### src/rtl/load_use_scoreboard.sv
// rtl/load_use_scoreboard.sv - load-use hazard detector with a multi-cycle load scoreboard and a mem_wait freeze path.
// Optional perf counters (perf_stalls, perf_freezes) are built when LOAD_USE_PERF_EN is defined.
module load_use_scoreboard #(
    parameter int REG_W           = 5,
    parameter int LOAD_LAT        = 1,
    parameter int ZERO_REG_EXEMPT = 1,
    parameter int CNT_W           = 8
) (
    input  logic             clk,
    input  logic             rst,
    input  logic             ID_EXMemRead,
    input  logic [REG_W-1:0] ID_EXRt,
    input  logic [REG_W-1:0] IF_IDRs,
    input  logic [REG_W-1:0] IF_IDRt,
    input  logic             IF_IDuseRs,
    input  logic             IF_IDuseRt,
    input  logic             mem_wait,
    output logic             ID_EXzero,
    output logic             IF_IDhold,
    output logic             sel,
    output logic             pipe_freeze,
`ifdef LOAD_USE_PERF_EN
    output logic [31:0]      perf_stalls,
    output logic [31:0]      perf_freezes,
`endif
    output logic [CNT_W-1:0] stall_run
);

    localparam int SB_DEPTH = LOAD_LAT - 1;

    logic sb_hit_rs;
    logic sb_hit_rt;
    logic hazard;

    function automatic logic exempt(input logic [REG_W-1:0] r);
        return (ZERO_REG_EXEMPT != 0) && (r == '0);
    endfunction

    // Loads that have left ID/EX but whose data is not yet forwardable.
    generate
        if (SB_DEPTH > 0) begin : g_sb
            logic [SB_DEPTH-1:0]            sb_valid;
            logic [SB_DEPTH-1:0][REG_W-1:0] sb_dest;

            always_ff @(posedge clk or posedge rst) begin
                if (rst) begin
                    sb_valid <= '0;
                    sb_dest  <= '0;
                end else if (!mem_wait) begin
                    sb_valid[0] <= ID_EXMemRead;
                    sb_dest[0]  <= ID_EXRt;
                    for (int k = 1; k < SB_DEPTH; k++) begin
                        sb_valid[k] <= sb_valid[k-1];
                        sb_dest[k]  <= sb_dest[k-1];
                    end
                end
            end

            always_comb begin
                sb_hit_rs = 1'b0;
                sb_hit_rt = 1'b0;
                for (int k = 0; k < SB_DEPTH; k++) begin
                    if (sb_valid[k] && (sb_dest[k] == IF_IDRs)) sb_hit_rs = 1'b1;
                    if (sb_valid[k] && (sb_dest[k] == IF_IDRt)) sb_hit_rt = 1'b1;
                end
            end
        end else begin : g_no_sb
            assign sb_hit_rs = 1'b0;
            assign sb_hit_rt = 1'b0;
        end
    endgenerate

    always_comb begin
        logic match_rs;
        logic match_rt;
        match_rs = ((ID_EXMemRead && (ID_EXRt == IF_IDRs)) || sb_hit_rs) && !exempt(IF_IDRs);
        match_rt = ((ID_EXMemRead && (ID_EXRt == IF_IDRt)) || sb_hit_rt) && !exempt(IF_IDRt);
        hazard   = (IF_IDuseRs && match_rs) || (IF_IDuseRt && match_rt);
    end

    // mem_wait freezes everything without a bubble; the hazard is rechecked once it drops.
    always_comb begin
        ID_EXzero   = 1'b0;
        IF_IDhold   = 1'b0;
        sel         = 1'b0;
        pipe_freeze = 1'b0;
        if (!rst) begin
            if (mem_wait) begin
                pipe_freeze = 1'b1;
                IF_IDhold   = 1'b1;
                sel         = 1'b1;
            end else if (hazard) begin
                ID_EXzero = 1'b1;
                IF_IDhold = 1'b1;
                sel       = 1'b1;
            end
        end
    end

    always_ff @(posedge clk or posedge rst) begin
        if (rst) begin
            stall_run <= '0;
        end else if (!mem_wait) begin
            if (!hazard) begin
                stall_run <= '0;
            end else if (stall_run != '1) begin
                stall_run <= stall_run + 1'b1;
            end
        end
    end

`ifdef LOAD_USE_PERF_EN
    always_ff @(posedge clk or posedge rst) begin
        if (rst) begin
            perf_stalls  <= '0;
            perf_freezes <= '0;
        end else begin
            if (mem_wait) perf_freezes <= perf_freezes + 32'd1;
            else if (hazard) perf_stalls <= perf_stalls + 32'd1;
        end
    end
`endif

endmodule

### config.mk
export PLATFORM = asap7
export DESIGN_NAME = load_use_scoreboard
export DESIGN_NICKNAME = d
export VERILOG_FILES = /design/src/rtl/load_use_scoreboard.sv
export SDC_FILE = /design/constraint.sdc
export NUM_CORES = 1
export LEC_CHECK = 0
export BUFFER_PORTS_ARGS = -buffer_cell BUFx2_ASAP7_75t_R
export CORE_MARGIN = 3
export CORE_UTILIZATION = 48
export CORNER = BC
export CTS_CLUSTER_SIZE = 14
export DETAILED_ROUTE_END_ITERATION = 10
export PLACE_DENSITY = 0.79
export SLEW_MARGIN = 5
export SYNTH_ARGS = -nofsm -noshare
export SYNTH_HDL_FRONTEND = slang
export SYNTH_SLANG_ARGS = --single-unit
### constraint.sdc
# times in ps, capacitances in fF
create_clock -name clk -period 280 [get_ports clk]
set_clock_uncertainty 20 [all_clocks]
set_input_delay 14 -clock clk [delete_from_list [all_inputs] [get_ports clk]]
set_output_delay 14 -clock clk [all_outputs]
set_load 3 [all_outputs]
==> results of run 1 <==
-- kinds of logic after synthesis --
family,Yosys count
other,1
buffers and inverters,15
AO/OA/AOI/OAI,16
AND/OR/NAND/NOR,30
XOR/XNOR,9
flip-flops,8
-- layer usage --
layer,vias up,global-route usage (%),part of all wire [%]
M7,-,0,0
M6,0,0,0
M5,0,3.09,16
M4,31,2.42,14
M3,70,5.57,44
M2,464,4.94,25
M1,351,-,-
-- worst max-delay path by stage --
stage                                         from                        to  slack [ps]  cells after the start
final                     stall_run[0]$_DFFE_PP0P_  stall_run[5]$_DFFE_PP0P_          70                      5
after global routing      stall_run[0]$_DFFE_PP0P_  stall_run[5]$_DFFE_PP0P_          66                      5
after CTS                 stall_run[0]$_DFFE_PP0P_  stall_run[5]$_DFFE_PP0P_          70                      5
after detailed placement  stall_run[0]$_DFFE_PP0P_  stall_run[5]$_DFFE_PP0P_          72                      5
after global placement    stall_run[0]$_DFFE_PP0P_  stall_run[5]$_DFFE_PP0P_          74                      5
after floorplan           stall_run[0]$_DFFE_PP0P_  stall_run[5]$_DFFE_PP0P_          79                      5
-- through the flow --
| step | worst slack, ps | utilization, % | cell area [µm²] |
|---|---|---|---|
| global route | 65.6 | 75.8 | 13.8 |
| detailed placement | 72.5 | 73.4 | 13.3 |
| global placement | 74.5 | 73.4 | 13.3 |
| finish | 70.1 | 75.8 | 13.8 |
| floorplan | 79.4 | - | 10.3 |
| CTS | 70.2 | 75.8 | 13.8 |
-- power by group through the flow --
stage          logic (mW)  clock network (mW)  registers, mW
4_1_cts            0.0331              0.0299         0.0261
5_1_grt            0.0343              0.0316         0.0262
3_5_place_dp       0.0322                   0         0.0267
6_report           0.0330              0.0296         0.0262
2_1_floorplan      0.0211                   0         0.0266
3_3_place_gp       0.0317                   0         0.0267
-- area by class of cell --
type	instances	area, µm²	share of cell area [%]
inverters	13	0.569	4.13
tie cells	8	0.350	2.54
clock buffers	3	0.219	1.59
repair buffers	35	2.55	18.5
well taps	30	0.875	6.36
flip-flops and latches	8	3.03	22.0
multi-input cells	55	6.17	44.8
-- worst max-delay path: cells and delay by family, from the launching register on --
| kind | cells | cell delay (ps) |
|---|---|---|
| AOI/OAI and AO/OA | 3 | 55 |
| DFF | 1 | 53 |
| and+or+nand+nor | 2 | 67 |
-- what timing repair did --
item / 4_1_cts / 5_1_grt
setup endpoints to repair: 0 / 0
hold endpoints to repair: 12 / 0
hold buffers: 3 / 0
-- layout by cell type, fill, tap and decap left out --
master       count
AO21x1           3
OR4x1            4
OR4x2            1
OA21x2           4
AND2x2           4
AND4x2           1
AND3x1           5
OR3x4            2
XNOR2x2          9
AO32x1           2
TIEHIx1          8
NAND2x1          5
OR2x2            1
INVx1           13
NOR3x1           1
AO21x2           1
OAI21x1          2
AND4x1           2
BUFx2           38
OA22x2           2
OR3x1            2
OA211x2          2
OR3x2            2
DFFASRHQNx1      8
==> results.json, run 1 <==
{
  "grt_pass1_wl_um": 434,
  "drt_wl_total_um": 290,
  "syn_area_um2": 9.96,
  "wl_m4_um": 42,
  "ys.flop_type": "DFFASRHQNx1",
  "antenna_left": 0,
  "ys_async_sr_fraction_pct": 100,
  "area_growth_syn_to_layout_pct": 38.2,
  "top_register": "stall_run",
  "yosysMostFrequentCell": "INVx1",
  "routabilityCongestion": 0.499,
  "min_period_ps": 210,
  "fp.dieW_um": 10.6,
  "cts_tree": "done",
  "critPathKind": "reg -> reg",
  "cts.sinks": 8,
  "synth_compound_area_share_pct": 17.7,
  "status": "finished clean",
  "r2r_end": "stall_run[5]$_DFFE_PP0P_",
  "drt-wirelength-per-cell_um": 1.91,
  "clockBufferDepth": 2,
  "grt_start_max_net_pins": 12,
  "irDropWorstVdd_mv": 2.13,
  "crit_fanout": 6,
  "core.rowCount": 15,
  "intPower_mw": 0.0579,
  "synth_xor_xnor_area_share_pct": 14.5,
  "largest_reg_flops": 8,
  "p_sw_mw": 0.0308,
  "worstPathCellList": "OR4x2 -> OAI21x1 -> OR3x4 -> OA22x2 -> OA21x2",
  "synthDistinctLibCells": 24,
  "setup_tns_ps": 0,
  "first_pass_iters": 2,
  "synth_comb_area_leader": "simple AND/OR/NAND/NOR gates",
  "total_power_mw": 0.0888,
  "wl_m2_um": 73,
  "ctsResizeCount": 0,
  "worstRegToRegCells": 5,
  "m3_length_um": 127,
  "drive_gt1_share_pct": 54.9,
  "required_ps": 275,
  "final_cells": 152,
  "start_kind": "flip-flop",
  "finalHoldViolCount": 0,
  "largestRegisters": "stall_run: 8 flops",
  "finalSetupViolCount": 0,
  "first_global_vias": 915,
  "viasPerCell": 6.03,
  "fmax_mhz": 4760,
  "cts_inserted_buffers": 3,
  "yosys-top-cells-area": "DFFASRHQNx1, XNOR2x2, INVx1",
  "avgSynthCellArea_um2": 0.126,
  "grt_overflow": 0,
  "grt_usage_pct": 3.20,
  "clock_latency_ps": 28,
  "switching_share_pct": 34.7,
  "layout.nets": 145,
  "nFillCells": 117,
  "drv_cap": 0,
  "rsz0062_at_grt": "false",
  "cts_max_level": 1,
  "syn_inst": 79,
  "cpPeakStageDelay_ps": 53,
  "die_area_um2": 111,
  "hpwl_um": 258,
  "p_clk_share_pct": 33.4,
  "synth-seq-cells": 8,
  "timing.rr.start": "stall_run[0]$_DFFE_PP0P_",
  "maxSlewHeadroom_pct": 80.3,
  "cts_setup_buffers": 0,
  "diodes": 0,
  "yosys-top-cells-count": "INVx1, XNOR2x2, DFFASRHQNx1, AND3x1, NAND2x1",
  "hold_class": "in -> async",
  "start_util_pct": 54.9,
  "ys.warnings.count": 1,
  "yosysSeqAreaShare_pct": 30.5,
  "synthAdderAreaFrac_pct": 0,
  "end_kind": "flip-flop",
  "slew_viol_final": 0,
  "cp.arrival_ps": 205,
  "yosys.area_share.simple_pct": 29.7,
  "via_count": 916,
  "p_leak_nw": 8.07,
  "finalCritPeriodShare_pct": 75.0,
  "powerDensity_mw_per_mm2": 6450,
  "synth_top_area_share_pct": 30.5,
  "post-synth-top-area-cell": "DFFASRHQNx1",
  "slowest_stage": "DFFASRHQNx1",
  "combinationalPowerShare_pct": 37.2,
  "worst_pin_slew_ps": 63.0,
  "power_frac_seq_pct": 29.5,
  "holdWs_ps": 1.92,
  "placed_cells": 146,
  "core_um2": 18.2,
  "die_h_um": 10.6,
  "port_buffers": 32,
  "pin_count": 33,
  "r2r_slack_ps": 70,
  "drc": 0,
  "clk_pin_slew_worst_paths_ps": 12,
  "drt_iter0_markers": 14,
  "cts-root-buf": "BUFx2"
}
(Power assumes the default switching activity.)
==> run 2, diff against run 1 <==
Clock period 280 ps to 195 ps, I/O delays scaled along.
==> run 2 against run 1 <==
Effect of this change:
- worst hold slack improved by 6.5 ps
- routed wire length grew 5.9%
- largest power group unchanged
- critical path type unchanged
- register-to-register slack got worse by 68 ps
- global-route usage is 0.15 points higher
- first-iteration DRC count rose to 3.0 times the previous value
==> results.json, run 2 (synthesis gave the netlist of run 1 again) <==
{
  "status": "finished clean",
  "r2r_end": "stall_run[4]$_DFFE_PP0P_",
  "die_h_um": 10.6,
  "use_m3_pct": 6.80,
  "top_register": "stall_run",
  "routabilityCongestion": 0.522,
  "core_um2": 18.2,
  "final_common_cell": "BUFx2",
  "design_area_um2": 14.9,
  "largestRegisters": "stall_run: 8 flops",
  "slew_viol_final": 0,
  "core.rowCount": 15,
  "first_pass_iters": 4,
  "cts-root-buf": "BUFx2",
  "end_kind": "flip-flop",
  "hpwl_um": 258,
  "drc": 0,
  "finalHoldViolCount": 0,
  "drt_wl_total_um": 307,
  "start_kind": "flip-flop",
  "crit_start": "stall_run[1]$_DFFE_PP0P_",
  "cts_max_level": 1,
  "maxSlewHeadroom_pct": 89.1,
  "wl_m2_um": 79,
  "layout.nets": 157,
  "drive_gt1_share_pct": 59.0,
  "fmax_mhz": 5190,
  "grt-busiest-layer": "M3",
  "irDropWorstVdd_mv": 2.56,
  "via_count": 963,
  "critPathKind": "reg -> reg",
  "powerDensity_mw_per_mm2": 8670,
  "hold_depth": 5,
  "viasPerCell": 5.87,
  "global_route.usage.m4_pct": 2.24,
  "cp.arrival_ps": 187,
  "finalSetupViolCount": 0,
  "hold_end": "stall_run[3]$_DFFE_PP0P_",
  "ctsResizeCount": 0,
  "largest_reg_flops": 8,
  "r2r_slack_ps": 2,
  "die_area_um2": 111,
  "min-delay-start": "mem_wait",
  "wl_m4_um": 44,
  "port_buffers": 32,
  "finalCritPeriodShare_pct": 98.9,
  "worst_pin_slew_ps": 34.8,
  "pin_count": 33,
  "required_ps": 189,
  "cts.sinks": 8,
  "cts_tree": "done",
  "mostFrequentLayoutCells": "BUFx2, INVx1, XNOR2x2, BUFx3",
  "rsz0062_at_grt": "true",
  "placedInstanceArea_um2": 13.9,
  "drv_cap": 0,
  "grt_pass1_wl_um": 463,
  "start_util_pct": 54.9,
  "min_period_ps": 193,
  "nFillCells": 102,
  "cts_inserted_buffers": 3,
  "grt_start_max_net_pins": 11,
  "hold_class": "in -> reg",
  "p_leak_nw": 9.90,
  "grt_usage_pct": 3.35,
  "grt_overflow": 0,
  "clockBufferDepth": 2,
  "m3_length_um": 142,
  "drt-wirelength-per-cell_um": 1.87,
  "drt_iter0_markers": 42,
  "clk_pin_slew_worst_paths_ps": 11,
  "clock_latency_ps": 27,
  "area_growth_syn_to_layout_pct": 49.8,
  "worstRegToRegCells": 5,
  "fp.dieW_um": 10.6,
  "antenna_left": 0,
  "gr-usage-m2_pct": 4.94,
  "crit_fanout": 6,
  "fin_util_pct": 82.2,
  "timing.rr.start": "stall_run[1]$_DFFE_PP0P_",
  "first_global_vias": 962,
  "diodes": 0,
  "holdWs_ps": 8.41
}
[run 2: cell count changes in the layout (fill, tap and decap cells not counted), sizes merged]
cell  delta
BUF     +12
[run 2: worst max-delay path, cell delays in order (launching register included)]
cell and delay, ps:
DFFASRHQNx1 46, OR4x2 39, OAI21x1 22, OR3x4 22, OA21x2 16, OA21x2 15
[run 2: repair_timing]
item / CTS / global route
endpoints found under the hold margin: 14 / 0
endpoints found under the setup margin: 3 / 5
pin swaps: 3 / 3
setup buffers: 2 / 2
hold buffers: 4 / 0
[run 2: power breakdown]
| group | internal, mW | switching [mW] |
|---|---|---|
| clock network | 0.0206 | 0.0207 |
| logic | 0.0289 | 0.0223 |
| registers | 0.0361 | 0.000637 |
| total | 0.0856 | 0.0437 |
[run 2: metal layers]
metal / vias to the layer above / share of wire (%)
M1: 375 / -
M2: 471 / 26
M3: 81 / 46
M4: 30 / 14
M5: 4 / 13
M6: 2 / 0
M7: - / 0
[run 2: layout make-up]
cell class | count | area, µm² | share of cell area, %
clock buffer | 3 | 0.219 | 1.47
inverter | 13 | 0.569 | 3.81
multi-input combinational | 55 | 6.17 | 41.3
sequential | 8 | 3.03 | 20.3
tap | 30 | 0.875 | 5.87
tie | 8 | 0.350 | 2.35
timing repair buffer | 47 | 3.70 | 24.8
[run 2: worst max path at each step]
| stage | depth (start not counted) | to |
|---|---|---|
| 3_5_place_dp | 5 | stall_run[5]$_DFFE_PP0P_ |
| 2_1_floorplan | 5 | stall_run[7]$_DFFE_PP0P_ |
| 5_1_grt | 5 | stall_run[4]$_DFFE_PP0P_ |
| 3_3_place_gp | 5 | stall_run[5]$_DFFE_PP0P_ |
| 4_1_cts | 5 | stall_run[4]$_DFFE_PP0P_ |
| 6_report | 5 | stall_run[4]$_DFFE_PP0P_ |
[run 2: stage by stage]
step | power [mW] | cells | setup WS [ps] | setup TNS [ps]
after floorplan | 0.0685 | 86 | -4.60 | -11.8
after global placement | 0.0858 | 153 | -1.54 | -2.35
after detailed placement | 0.0864 | 153 | -2.78 | -5.64
after CTS | 0.129 | 162 | -0.289 | -0.448
after global routing | 0.134 | 164 | -0.450 | -0.539
final | 0.129 | 164 | 2.14 | 0
